$ cat config.mk
export PLATFORM = asap7
export DESIGN_NAME = div6_seq
export DESIGN_NICKNAME = d
export VERILOG_FILES = /design/src/rtl/div_pkg.sv /design/src/rtl/subtractor6.sv /design/src/rtl/div6_seq.sv
export SDC_FILE = /design/constraint.sdc
export NUM_CORES = 1
export LEC_CHECK = 0
export BUFFER_PORTS_ARGS = -buffer_cell BUFx2_ASAP7_75t_R
export CORE_ASPECT_RATIO = 0.9
export CORE_UTILIZATION = 40
export CORNER = BC
export CTS_CLUSTER_DIAMETER = 40
export DETAILED_ROUTE_END_ITERATION = 10
export GPL_ROUTABILITY_DRIVEN = 0
export SLEW_MARGIN = 25
export SYNTH_ARGS = -nofsm -noshare
export SYNTH_HDL_FRONTEND = slang
export SYNTH_SLANG_ARGS = --single-unit
$ cat constraint.sdc
# times in ps, capacitances in fF
create_clock -name clk -period 280 [get_ports clk]
set_input_delay 14 -clock clk [delete_from_list [all_inputs] [get_ports clk]]
set_output_delay 14 -clock clk [all_outputs]
set_load 0.5 [all_outputs]
$ cat src/rtl/div_pkg.sv
// Shared definitions for the sequential restoring divider.
//   DefWidth : default operand/quotient/remainder width
//   state_e  : controller state encoding (IDLE, CALC, DONE)
package div_pkg;

  localparam int unsigned DefWidth = 6;

  typedef enum logic [1:0] {
    StIdle = 2'd0,
    StCalc = 2'd1,
    StDone = 2'd2
  } state_e;

endpackage

$ cat src/rtl/subtractor6.sv
// Trial subtractor used by the restoring divider.
// Ports:
//   a          : minuend
//   b          : subtrahend
//   diff       : a - b, modulo 2**WIDTH
//   borrow_out : 1 when b > a
module subtractor6 #(
  parameter int unsigned WIDTH = 6
) (
  input  logic [WIDTH-1:0] a,
  input  logic [WIDTH-1:0] b,
  output logic [WIDTH-1:0] diff,
  output logic             borrow_out
);

  assign {borrow_out, diff} = {1'b0, a} - {1'b0, b};

endmodule

$ cat src/rtl/div6_seq.sv
// Sequential unsigned restoring divider, one quotient bit per clock.
// Ports:
//   clk       : rising-edge clock
//   rst_n     : asynchronous active-low reset
//   start     : begin a division (accepted in IDLE or DONE)
//   dividend  : unsigned dividend, captured on accepted start
//   divisor   : unsigned divisor, captured on accepted start
//   busy      : high while iterating (CALC)
//   done      : one-cycle pulse, results valid
//   quotient  : result quotient, held until the next accepted start
//   remainder : result remainder, held until the next accepted start
//   dbz       : divide-by-zero flag, valid with done
// Optional feature: define DIV6_SEQ_DIVZERO_EN to short-circuit divisor 0
// straight to DONE with dbz=1. Otherwise dbz is tied low and divisor 0 runs
// the normal iteration (quotient all-ones, remainder = dividend).
module div6_seq
  import div_pkg::*;
#(
  parameter int unsigned WIDTH = DefWidth
) (
  input  logic             clk,
  input  logic             rst_n,
  input  logic             start,
  input  logic [WIDTH-1:0] dividend,
  input  logic [WIDTH-1:0] divisor,
  output logic             busy,
  output logic             done,
  output logic [WIDTH-1:0] quotient,
  output logic [WIDTH-1:0] remainder,
  output logic             dbz
);

  localparam int unsigned CntW = (WIDTH > 1) ? $clog2(WIDTH) : 1;
  localparam logic [CntW-1:0] LastCnt = CntW'(WIDTH - 1);

  state_e           state_q, state_d;
  logic [CntW-1:0]  cnt_q, cnt_d;
  logic [WIDTH-1:0] rem_q, rem_d;
  // Holds the dividend bits still to be consumed in the upper part and the
  // quotient bits produced so far in the lower part.
  logic [WIDTH-1:0] quo_q, quo_d;
  logic [WIDTH-1:0] dvs_q, dvs_d;

  logic [WIDTH:0]   shifted;
  logic [WIDTH-1:0] sub_diff;
  logic             sub_borrow;
  logic             trial_borrow;

  assign shifted = {rem_q, quo_q[WIDTH-1]};

  subtractor6 #(
    .WIDTH(WIDTH)
  ) u_sub (
    .a         (shifted[WIDTH-1:0]),
    .b         (dvs_q),
    .diff      (sub_diff),
    .borrow_out(sub_borrow)
  );

  // A set top bit means the shifted remainder already exceeds any divisor.
  assign trial_borrow = sub_borrow & ~shifted[WIDTH];

`ifdef DIV6_SEQ_DIVZERO_EN
  logic dbz_q, dbz_d;

  always_ff @(posedge clk or negedge rst_n) begin
    if (!rst_n) begin
      dbz_q <= 1'b0;
    end else begin
      dbz_q <= dbz_d;
    end
  end

  assign dbz = dbz_q;
`else
  assign dbz = 1'b0;
`endif

  always_comb begin
    state_d = state_q;
    cnt_d   = cnt_q;
    rem_d   = rem_q;
    quo_d   = quo_q;
    dvs_d   = dvs_q;
    busy    = 1'b0;
    done    = 1'b0;
`ifdef DIV6_SEQ_DIVZERO_EN
    dbz_d   = dbz_q;
`endif

    unique case (state_q)
      StIdle: ;
      StCalc: begin
        busy  = 1'b1;
        cnt_d = cnt_q + CntW'(1);
        if (trial_borrow) begin
          rem_d = shifted[WIDTH-1:0];
          quo_d = {quo_q[WIDTH-2:0], 1'b0};
        end else begin
          rem_d = sub_diff;
          quo_d = {quo_q[WIDTH-2:0], 1'b1};
        end
        if (cnt_q == LastCnt) begin
          state_d = StDone;
        end
      end
      StDone: begin
        done = 1'b1;
        if (!start) begin
          state_d = StIdle;
        end
      end
      default: state_d = StIdle;
    endcase

    // Start is honoured outside CALC; this overrides the DONE->IDLE return.
    if (start && (state_q != StCalc)) begin
      state_d = StCalc;
      cnt_d   = '0;
      rem_d   = '0;
      quo_d   = dividend;
      dvs_d   = divisor;
`ifdef DIV6_SEQ_DIVZERO_EN
      dbz_d   = 1'b0;
      if (divisor == '0) begin
        state_d = StDone;
        quo_d   = '1;
        rem_d   = dividend;
        dbz_d   = 1'b1;
      end
`endif
    end
  end

  always_ff @(posedge clk or negedge rst_n) begin
    if (!rst_n) begin
      state_q <= StIdle;
      cnt_q   <= '0;
      rem_q   <= '0;
      quo_q   <= '0;
      dvs_q   <= '0;
    end else begin
      state_q <= state_d;
      cnt_q   <= cnt_d;
      rem_q   <= rem_d;
      quo_q   <= quo_d;
      dvs_q   <= dvs_d;
    end
  end

  assign quotient  = quo_q;
  assign remainder = rem_q;

endmodule

# After elaboration in Yosys (flattened, before gate mapping)

Index checks and enable logic that the tools add are counted.

Multiplexer cells: 14
Reductions and logical operators: 4
Bitwise logic cells: 2
$add $sub $neg: 2
Equality and inequality tests: 7

Operator list:

| kind                  | number |
|---|---|
| $mux W6               | 5 |
| $sub A6 B6 Y7         | 1 |
| $mux W2               | 3 |
| $mux W3               | 2 |
| $ne A3 B3 Y1 const B  | 2 |
| $pmux W2 S3           | 1 |
| $add A3 B1 Y3 const B | 1 |
| $eq A3 B3 Y1 const B  | 1 |
| $mux W1               | 3 |
| $reduce_and A3 Y1     | 1 |
| $eq A2 B1 Y1 const B  | 1 |
| $eq A2 B2 Y1 const B  | 1 |
| $logic_not A2 Y1      | 1 |
| $ne A2 B1 Y1 const B  | 1 |
| $ne A2 B2 Y1 const B  | 1 |
| $reduce_bool A2 Y1    | 1 |
| $and A1 B1 Y1         | 1 |
| $logic_and A1 B1 Y1   | 1 |
| $not A1 Y1            | 1 |

Output and inout port bits: 15
Input bits: 15
Logic and storage cells: 34
Register bits: 23

# Longest topological paths before layout

Gate-level depths: netlist of run 1.

Depth after elaboration: 5
Gate-level depth with buffers: 8
Depth with buffers taken out: 8

# By module

Synthesis of run 1 repeated with hierarchy kept, for this count alone.

Cell total of the unflattened synthesis: 159
Area total of the unflattened synthesis: 21.068 um^2

By module, submodules not included:

| module      | sequential area each (um^2) | area each (um^2) | instances | cells each |
|---|---|---|---|---|
| div6_seq    | 8.719                       | 17.379           | 1         | 128 |
| subtractor6 | 0.000                       | 3.689            | 1         | 31 |

# Least setup slack after synthesis of run 1

Ideal clock, no wire load.

Kind: register to register
Start point: register quo_q[5] (netlist: quotient[5])
End point: register rem_q[5] (netlist: remainder[5])
Setup time: 5.7 ps
Stages on the path, launching flop included: 8
Buffers on the path: 0
Arrival time: 209.3 ps
Data required time: 274.3 ps
Setup slack: 65.0 ps
Clock period less this slack: 215.0 ps
Cell sequence: DFFASRHQNx1 > AND2x2 > FAx1 > AOI21x1 > OA211x2 > OR2x2 > OR4x1 > AO32x1

Longest elaborated chain between the ends: 5

Ends and longest elaborated chain:

| what                     | line              | source |
|---|---|---|
| start: declaration       | div6_seq.sv:41    | `logic [WIDTH-1:0] quo_q, quo_d;` |
| start signal: assignment | div6_seq.sv:146   | `quo_q <= quo_d;` |
| $sub A6 B6 Y7 *          | subtractor6.sv:16 | `assign {borrow_out, diff} = {1'b0, a} - {1'b0, b};` |
| $and A1 B1 Y1            | div6_seq.sv:61    | `assign trial_borrow = sub_borrow & ~shifted[WIDTH];` |
| $mux W6 *                | div6_seq.sv:96    | `if (trial_borrow) begin` |
| $mux W6 *                | div6_seq.sv:91    | `unique case (state_q)` |
| $mux W6 *                | div6_seq.sv:117   | `if (start && (state_q != StCalc)) begin` |
| end signal: assignment   | div6_seq.sv:145   | `rem_q <= rem_d;` |
| end: declaration         | div6_seq.sv:38    | `logic [WIDTH-1:0] rem_q, rem_d;` |

Every way passes the cells marked *; elsewhere a longest branch is shown, timed or not. The select of a mux whose other input is x is not followed.
A chain may end at the register's enable or synchronous reset.

# Worst setup path after layout of run 1

Start point: register dvs_q[0]
End point: register rem_q[4] (netlist: remainder[4])

Longest elaborated chain between the ends: 5

Ends and longest elaborated chain:

| what                     | line              | source |
|---|---|---|
| start: declaration       | div6_seq.sv:42    | `logic [WIDTH-1:0] dvs_q, dvs_d;` |
| start signal: assignment | div6_seq.sv:147   | `dvs_q <= dvs_d;` |
| $sub A6 B6 Y7 *          | subtractor6.sv:16 |  |
| $and A1 B1 Y1            | div6_seq.sv:61    |  |
| $mux W6 *                | div6_seq.sv:96    |  |
| $mux W6 *                | div6_seq.sv:91    |  |
| $mux W6 *                | div6_seq.sv:117   |  |

Marked as above.

==> results of run 1 <==
-- cells in the final DEF, fill, tap and decap left out, drive strengths merged, types with 2 or more instances in the layout --
cell type,count
BUF,40
INV,24
DFFASRHQN,23
TIEHI,23
NAND2,14
AO21,13
OA211,11
AOI21,9
AND3,8
OR3,5
OAI21,5
NOR2,4
OR4,4
AO32,4
XNOR2,4
AND2,3
MAJ,2
-- how the worst max path moves through the flow --
stage	startpoint	endpoint	slack, ps	depth (start not counted)
after floorplan	quotient[5]$_DFFE_PN0P_	remainder[5]$_DFFE_PN0P_	65	7
after global placement	dvs_q[0]$_DFFE_PN0P_	remainder[5]$_DFFE_PN0P_	59	8
after detailed placement	dvs_q[0]$_DFFE_PN0P_	remainder[5]$_DFFE_PN0P_	56	8
after CTS	dvs_q[0]$_DFFE_PN0P_	remainder[4]$_DFFE_PN0P_	52	8
after global routing	dvs_q[0]$_DFFE_PN0P_	remainder[4]$_DFFE_PN0P_	45	8
final	dvs_q[0]$_DFFE_PN0P_	remainder[4]$_DFFE_PN0P_	53	8
-- layer usage --
metal,vias up,global-route usage,wire length (um)
M7,-,0,0
M6,0,0,0
M5,0,0.02515,23
M4,30,0.01282,38
M3,106,0.1295,213
M2,906,0.1390,151
M1,622,-,-
-- state kept, by name, summed over array words and instances (netlist names) --
signal,cells
cnt_q,3
dvs_q,6
quotient,6
remainder,6
state_q,2
-- worst max-delay path: stages, from the launching register on --
cell	delay, ps
DFFASRHQNx1	51
INVx1	14
AND2x2	19
FAx1	24
MAJx2	26
OA211x2	22
OR4x1	30
XNOR2x1	16
AO32x1	23
-- power by group through the flow --
stage / clock network, mW / registers, mW / logic, mW
6_report: 0.0586 / 0.297 / 0.555
3_5_place_dp: 0 / 0.301 / 0.554
2_1_floorplan: 0 / 0.277 / 0.493
5_1_grt: 0.0631 / 0.302 / 0.581
3_3_place_gp: 0 / 0.300 / 0.550
4_1_cts: 0.0599 / 0.297 / 0.557
-- cell type report --
class | count | area (sq um)
flip-flops and latches | 23 | 8.719
well taps | 50 | 1.458
clock buffers | 3 | 0.2187
multi-input cells | 99 | 11.01
clock inverters | 1 | 0.08748
repair buffers | 37 | 2.712
fillers | 294 | 25.31
tie cells | 24 | 1.050
inverters | 23 | 1.196
-- cell families after synthesis --
group / Yosys count / share of synthesized area
xor+xnor: 4 / 0.03036
flops: 23 / 0.4035
simple gates: 41 / 0.1727
fa+ha+maj: 3 / 0.02159
other cells: 2 / 0.004049
compound gates: 51 / 0.2848
buf+inv: 30 / 0.08300
-- stage by stage --
stage,util,power [mW],area (sq um),std cells,hold WS (ps)
6_report,0.5110,0.9101,26.45,260,1.477
5_1_grt,0.5110,0.9461,26.45,260,0.7248
4_1_cts,0.5110,0.9140,26.45,260,1.014
3_5_place_dp,0.4938,0.8551,25.56,248,26.57
3_3_place_gp,0.4938,0.8500,25.56,248,27.14
2_1_floorplan,-,0.7696,22.57,176,-2.904
-- Yosys cell counts, types with 2 or more instances --
master | number | share of area
AO21x1 | 13 | 0.053
BUFx2 | 5 | 0.017
OAI21x1 | 5 | 0.027
AND2x2 | 3 | 0.012
AOI21x1 | 9 | 0.049
NOR2x1 | 4 | 0.016
XNOR2x2 | 3 | 0.022
INVx4 | 2 | 0.0081
INVx1 | 15 | 0.030
AO32x1 | 3 | 0.016
DFFASRHQNx1 | 23 | 0.40
MAJx2 | 2 | 0.012
NAND2x1 | 14 | 0.057
AND3x1 | 8 | 0.032
OA211x2 | 11 | 0.059
OR3x1 | 5 | 0.020
OR4x1 | 4 | 0.019
INVx2 | 5 | 0.013
-- what timing repair did --
| action | CTS | global route |
|---|---|---|
| gates resized for setup | 0 | 0 |
| hold buffers | 8 | 0 |
| endpoints found under the hold margin | 29 | 0 |
| setup endpoints to repair | 0 | 0 |
==> impl_metrics.toml, run 1 <==
[status]
outcome = "complete, no violations"

[logic_synthesis]
netlist_area_sq_um = 21.61
ys.flop_type = "DFFASRHQNx1"
ys_ff_latch = 23
synth_cell_types = 38
yosys_warnings = 1
syn_inst = 154
syn_avg_cell_area_sq_um = 0.1403
synth-async-reset-ratio = 1.000
synth-seq-area-share = 0.4035

[sta]
setup_slack_ps = 53.00
slew_violations = 0
finalSetupViolCount = 0
finalCritPeriodShare = 0.8107
fmax_mhz = 4405
slew_headroom = 0.7105
fin_crit_ps = 227.0
hold_violations = 0
worst_pin_slew_ps = 92.65
rsz0062_at_grt = "no"
fin_worst_skew_ps = 3.083
tns_ps = 0

[clock_tree]
cts_tree = "built"
clockBufferDepth = 2
cts_buffers = 3
cts_sinks = 23
htreeDepth = 1
insertion_delay_ps = 37
cts_setup_buffers = 0
clkSlewWorstSetupHoldPaths_ps = 31
clockRootBuffer = "BUFx2"

[critical_path]
start_kind = "flip-flop"
reg2reg_to = "remainder[4]$_DFFE_PN0P_"
worst-path-max-fanout = 3
regToRegSetupSlack_ps = 53
cp.required_ps = 315
worst_r2r_path_depth = 8
path_class = "flip-flop to flip-flop"
worst_setup_path_end_kind = "flip-flop"
arrival_ps = 262
rr_startpoint = "dvs_q[0]$_DFFE_PN0P_"

[die]
rows = 25
die_x_um = 9.747
pin_count = 30
core_sq_um = 51.76
dieArea_sq_um = 87.45
fp.dieH_um = 8.972
initial_utilization = 0.4175

[power]
swShare = 0.4331
p_sw_mw = 0.3942
power.density_nw_per_um2 = 34410
power_frac_clock = 0.064
cellLeakagePower_nw = 12.52
vdd_drop_max_mv = 5.707
internal-power_mw = 0.5159
seqPwrFrac = 0.326
power_frac_comb = 0.610

[global_routing]
grt_max_degree = 24
grt_pass1_vias = 1587
grt-ovfl-total = 0
grt_use_total = 0.06315
grt_pass1_wl_um = 717

[min_path]
hp-class = "input port to flip-flop"
min_path_cells = 4
hold_start = "dividend[5]"
hold_end = "quotient[5]$_DFFE_PN0P_"

[route]
drc = 0
drt_iter0_drc = 24
num_vias = 1664
wl_per_cell_um = 1.642
dr.pass1.iters = 4
vias_per_cell = 6.400
final_antenna_net_count = 0
finalWirelength_um = 427

[cells_and_area]
layout-drive-gt1-share = 0.3619
area_delta_synth_final_pct = 22.40
fin_nets = 227
diodes = 0

[place]
io_buffers = 28
hpwlAfterDp_um = 333.4
place_ws_ps = 56.36

[flow_run]
maxCapViolCount = 0
Note: power is estimated with default switching activity, not from simulation.
==> run 2: changes to the inputs <==
- clock period: 280 -> 200 ps (I/O delays scaled with it)
==> run 2 against run 1 <==
The run now ends with negative setup slack unresolved. Via count grew 8.4%. Die area is the same. Register-to-register slack lost 72 ps. Count of clock-buffer cells in the layout grew 1. Clock power grew 89%. Critical endpoint is now remainder[5]$_DFFE_PN0P_.
==> impl_metrics.toml, run 2 (same netlist as run 1, synthesis figures left out) <==
[status]
outcome = "complete, but fails checks"
violations = "negative setup slack"

[cells_and_area]
layout_commonest_cell = "BUFx2"
fill_cells = 296
area_delta_synth_final_pct = 33.06
final_cell_mix = "BUFx2, DFFASRHQNx1, TIEHIx1"
diodes = 0
regArea_sq_um = 8.719
layout-drive-gt1-share = 0.4298
multi_input_area_sq_um = 11.01
final_cells = 285
postLayoutCellArea_sq_um = 28.75
final_util = 0.5555
fin_nets = 252

[place]
post-place-cells = 265
place_ws_ps = -16.68
hpwlAfterDp_um = 358.7
io_buffers = 28
place_area_sq_um = 27.10

[route]
final_antenna_net_count = 0
drc = 0
wl_per_cell_um = 1.604
vias_per_cell = 6.330
num_vias = 1804
finalWirelength_um = 457
drt_iter0_drc = 26
dr.pass1.iters = 2

[sta]
hold_violations = 0
fin_worst_skew_ps = 3.543
worst_pin_slew_ps = 78.38
slew_headroom = 0.7550
tns_ps = -76.71
fmax_mhz = 4557
finalCritPeriodShare = 1.097
setup_slack_ps = -19.44
finalSetupViolCount = 7
whs_ps = 1.481
fin_crit_ps = 219.4
rsz0062_at_grt = "yes"
slew_violations = 0

[min_path]
hp-class = "input port to asynchronous set/reset pin"

[global_routing]
grt_use_total = 0.06735
grt-ovfl-total = 0
grt_max_degree = 24
grt_pass1_vias = 1733
grt_pass1_wl_um = 756

[die]
dieArea_sq_um = 87.45
pin_count = 30
initial_utilization = 0.4175
rows = 25
die_x_um = 9.747
fp.dieH_um = 8.972
core_sq_um = 51.76

[flow_run]
maxCapViolCount = 0

[critical_path]
worst_setup_path_end_kind = "flip-flop"
cp.required_ps = 235
path_cells = "INVx1 > AND2x2 > FAx1 > AOI21x1 > OA211x2 > OR2x2 > OR4x1 > AO32x1"
cpPeakStageDelay_ps = 47
start_kind = "flip-flop"
crit_slowest_cell = "DFFASRHQNx1"
worst-path-max-fanout = 6
arrival_ps = 254
path_class = "flip-flop to flip-flop"

[power]
cellLeakagePower_nw = 14.47
vdd_drop_max_mv = 8.524
total_power_mw = 1.417
power.density_nw_per_um2 = 49280

[clock_tree]
cts_sinks = 23
clkSlewWorstSetupHoldPaths_ps = 30
cts_tree = "built"
insertion_delay_ps = 37
clockBufferDepth = 2
cts_resized = 0
cts_buffers = 3
clockRootBuffer = "BUFx2"
htreeDepth = 1
==> run 2: cell count changes in the layout (fill, tap and decap cells not counted), sizes merged <==
cell | before | now
BUF | 40 | 66
INV | 24 | 23
==> run 2: cell type report <==
| class | count | share of cell area |
|---|---|---|
| clock buffers | 4 | 0.01572 |
| tie cells | 24 | 0.03651 |
| repair buffers | 62 | 0.1694 |
| flip-flops and latches | 23 | 0.3032 |
| well taps | 50 | 0.05071 |
| multi-input cells | 99 | 0.3829 |
| inverters | 23 | 0.04158 |
==> run 2: routing by layer <==
| metal | vias to the layer above | routed length (um) | GRT usage |
|---|---|---|---|
| M4 | 28 | 29 | 0.01007 |
| M7 | - | 0 | 0 |
| M3 | 102 | 234 | 0.1451 |
| M5 | 0 | 26 | 0.03018 |
| M6 | 0 | 0 | 0 |
| M2 | 1001 | 167 | 0.1412 |
| M1 | 673 | - | - |
==> run 2: path summary, 6_finish.rpt <==
kind	start	end	slack [ps]	depth (start not counted)
max	dvs_q[0]$_DFFE_PN0P_	remainder[5]$_DFFE_PN0P_	-19	8
min	rst_n	dvs_q[4]$_DFFE_PN0P_	1	3
max reg2reg	dvs_q[0]$_DFFE_PN0P_	remainder[5]$_DFFE_PN0P_	-19	8
min reg2reg	quotient[4]$_DFFE_PN0P_	quotient[5]$_DFFE_PN0P_	42	1
max in group asynchronous	rst_n	quotient[4]$_DFFE_PN0P_	178	3
min in group clk	divisor[0]	dvs_q[0]$_DFFE_PN0P_	2	4
==> run 2: repair_timing <==
| action | CTS | global route |
|---|---|---|
| hold buffers | 14 | 0 |
| setup endpoints to repair | 7 | 7 |
| hold endpoints to repair | 35 | 0 |
| cloned | 0 | 0 |
| setup buffers | 2 | 0 |
| pin swaps | 3 | 1 |
==> run 2: power by group <==
| group | switching, mW | leakage [nW] | internal [mW] | total, mW |
|---|---|---|---|---|
| registers | 0.0967 | 2.70 | 0.296 | 0.393 |
| logic | 0.423 | 11.4 | 0.490 | 0.913 |
| clock network | 0.0563 | 0.359 | 0.0546 | 0.111 |
==> run 2: worst max-delay path: cells and delay by family, from the launching register on <==
kind | cells | cell delay (ps)
buf+inv | 1 | 10
simple gates | 3 | 66
compound gates | 3 | 66
flops | 1 | 47
fa+ha+maj | 1 | 26
==> run 3: changes to the inputs <==
- RECOVER_POWER: not set -> 100
==> run 3 against run 2 <==
Clock power barely moved. The flow still finishes with violations (negative setup slack). Sequential cell count did not move. Design area fell by 0.15%. Largest power group unchanged. Critical endpoint unchanged.
==> impl_metrics.toml, run 3 (same netlist as run 1, synthesis figures left out) <==
[status]
outcome = "complete, but fails checks"
violations = "negative setup slack"

[sta]
hold_violations = 0
fin_worst_skew_ps = 3.543
slew_violations = 0
rsz0062_at_grt = "yes"
whs_ps = 1.480
finalCritPeriodShare = 1.097
fmax_mhz = 4557
slew_headroom = 0.7550
finalSetupViolCount = 7
fin_crit_ps = 219.4
setup_slack_ps = -19.44
worst_pin_slew_ps = 78.38

[place]
hpwlAfterDp_um = 358.7
place_ws_ps = -16.68
place_area_sq_um = 27.10
io_buffers = 28
post-place-cells = 265

[critical_path]
start_kind = "flip-flop"
cp.required_ps = 235
arrival_ps = 254
path_class = "flip-flop to flip-flop"
worst-path-max-fanout = 6
crit_slowest_cell = "DFFASRHQNx1"
cpPeakStageDelay_ps = 47
path_cells = "INVx1 > AND2x2 > FAx1 > AOI21x1 > OA211x2 > OR2x2 > OR4x1 > AO32x1"
critPathTopFamily = "simple AND/OR/NAND/NOR gates"
worst_setup_path_end_kind = "flip-flop"
cp.buffers_inverters = 1

[cells_and_area]
final_cells = 285
layout-drive-gt1-share = 0.4255
postLayoutCellArea_sq_um = 28.71
area_delta_synth_final_pct = 32.86
diodes = 0
fin_nets = 252
final_util = 0.5546
layout_commonest_cell = "BUFx2"
final_cell_mix = "BUFx2, DFFASRHQNx1, TIEHIx1"

[clock_tree]
cts_buffers = 3
clkSlewWorstSetupHoldPaths_ps = 30
htreeDepth = 1
cts_sinks = 23
clockBufferDepth = 2
insertion_delay_ps = 37
clockRootBuffer = "BUFx2"
cts_resized = 0
cts_tree = "built"

[die]
dieArea_sq_um = 87.45
die_x_um = 9.747
core_sq_um = 51.76
pin_count = 30
fp.dieH_um = 8.972
rows = 25
initial_utilization = 0.4175

[route]
drc = 0
drt_iter0_drc = 26
num_vias = 1804
dr.pass1.iters = 2
finalWirelength_um = 457
vias_per_cell = 6.330
wl_per_cell_um = 1.604
final_antenna_net_count = 0

[global_routing]
grt_use_total = 0.06735
grt-ovfl-total = 0
grt_max_degree = 24
grt_pass1_vias = 1733
grt_pass1_wl_um = 756

[min_path]
hp-class = "input port to asynchronous set/reset pin"

[flow_run]
maxCapViolCount = 0

[power]
vdd_drop_max_mv = 8.509
cellLeakagePower_nw = 14.42
power.density_nw_per_um2 = 49210
==> run 3: cell count changes in the layout (fill, tap and decap cells not counted) <==
| cell | before | now |
|---|---|---|
| BUFx3 | 19 | 18 |
| INVx3 | 1 | 0 |
| INVx1 | 15 | 16 |
| BUFx2 | 45 | 46 |
==> run 3: through the flow <==
| stage | setup TNS [ps] | power, mW |
|---|---|---|
| 5_1_grt | -122.0 | 1.461 |
| 3_3_place_gp | -47.05 | 1.285 |
| 2_1_floorplan | -43.08 | 1.077 |
| 4_1_cts | -68.38 | 1.420 |
| 6_report | -77.22 | 1.413 |
| 3_5_place_dp | -61.88 | 1.295 |
==> run 3: worst paths after layout <==
| path | slack (ps) | to | from | cells after the start |
|---|---|---|---|---|
| min reg2reg | 42 | quotient[5]$_DFFE_PN0P_ | quotient[4]$_DFFE_PN0P_ | 1 |
| max | -19 | remainder[5]$_DFFE_PN0P_ | dvs_q[0]$_DFFE_PN0P_ | 8 |
| min in group clk | 2 | dvs_q[0]$_DFFE_PN0P_ | divisor[0] | 4 |
| max reg2reg | -19 | remainder[5]$_DFFE_PN0P_ | dvs_q[0]$_DFFE_PN0P_ | 8 |
| max in group asynchronous | 178 | quotient[4]$_DFFE_PN0P_ | rst_n | 3 |
| min | 1 | dvs_q[4]$_DFFE_PN0P_ | rst_n | 3 |
==> run 3: area by class of cell <==
cell class	count	area (sq um)
Timing Repair Buffer	62	4.855
Multi-Input combinational cell	99	11.01
Clock buffer	4	0.4520
Tap cell	50	1.458
Fill cell	295	23.05
Tie cell	24	1.050
Inverter	23	1.166
Sequential cell	23	8.719
==> run 3: worst register-to-register path: stages, from the launching register on <==
cell and delay, ps:
DFFASRHQNx1 47, INVx1 10, AND2x2 17, FAx1 26
AOI21x1 13, OA211x2 31, OR2x2 24, OR4x1 27
AO32x1 22
==> run 3: where the power goes <==
group          switching, mW  total [mW]  leakage, nW  internal, mW
Clock                 0.0563       0.111        0.359        0.0546
Sequential            0.0949       0.391         2.70         0.296
Combinational          0.423       0.911         11.4         0.488
Total                  0.574        1.41         14.4         0.839
==> run 3: what timing repair did <==
item | 4_1_cts | 5_1_grt
endpoints found under the setup margin | 7 | 7
hold endpoints to repair | 35 | 0
pin swaps | 3 | 1
hold buffers | 14 | 0
setup buffers | 2 | 0
==> run 3: metal layers <==
metal	track usage	part of all wire	wire length (um)	vias to the layer above
M1	-	-	-	673
M2	0.1412	0.37	167	1001
M4	0.01007	0.063	29	28
M5	0.03018	0.057	26	0
M7	0	0	0	-
M6	0	0	0	0
M3	0.1451	0.51	234	102
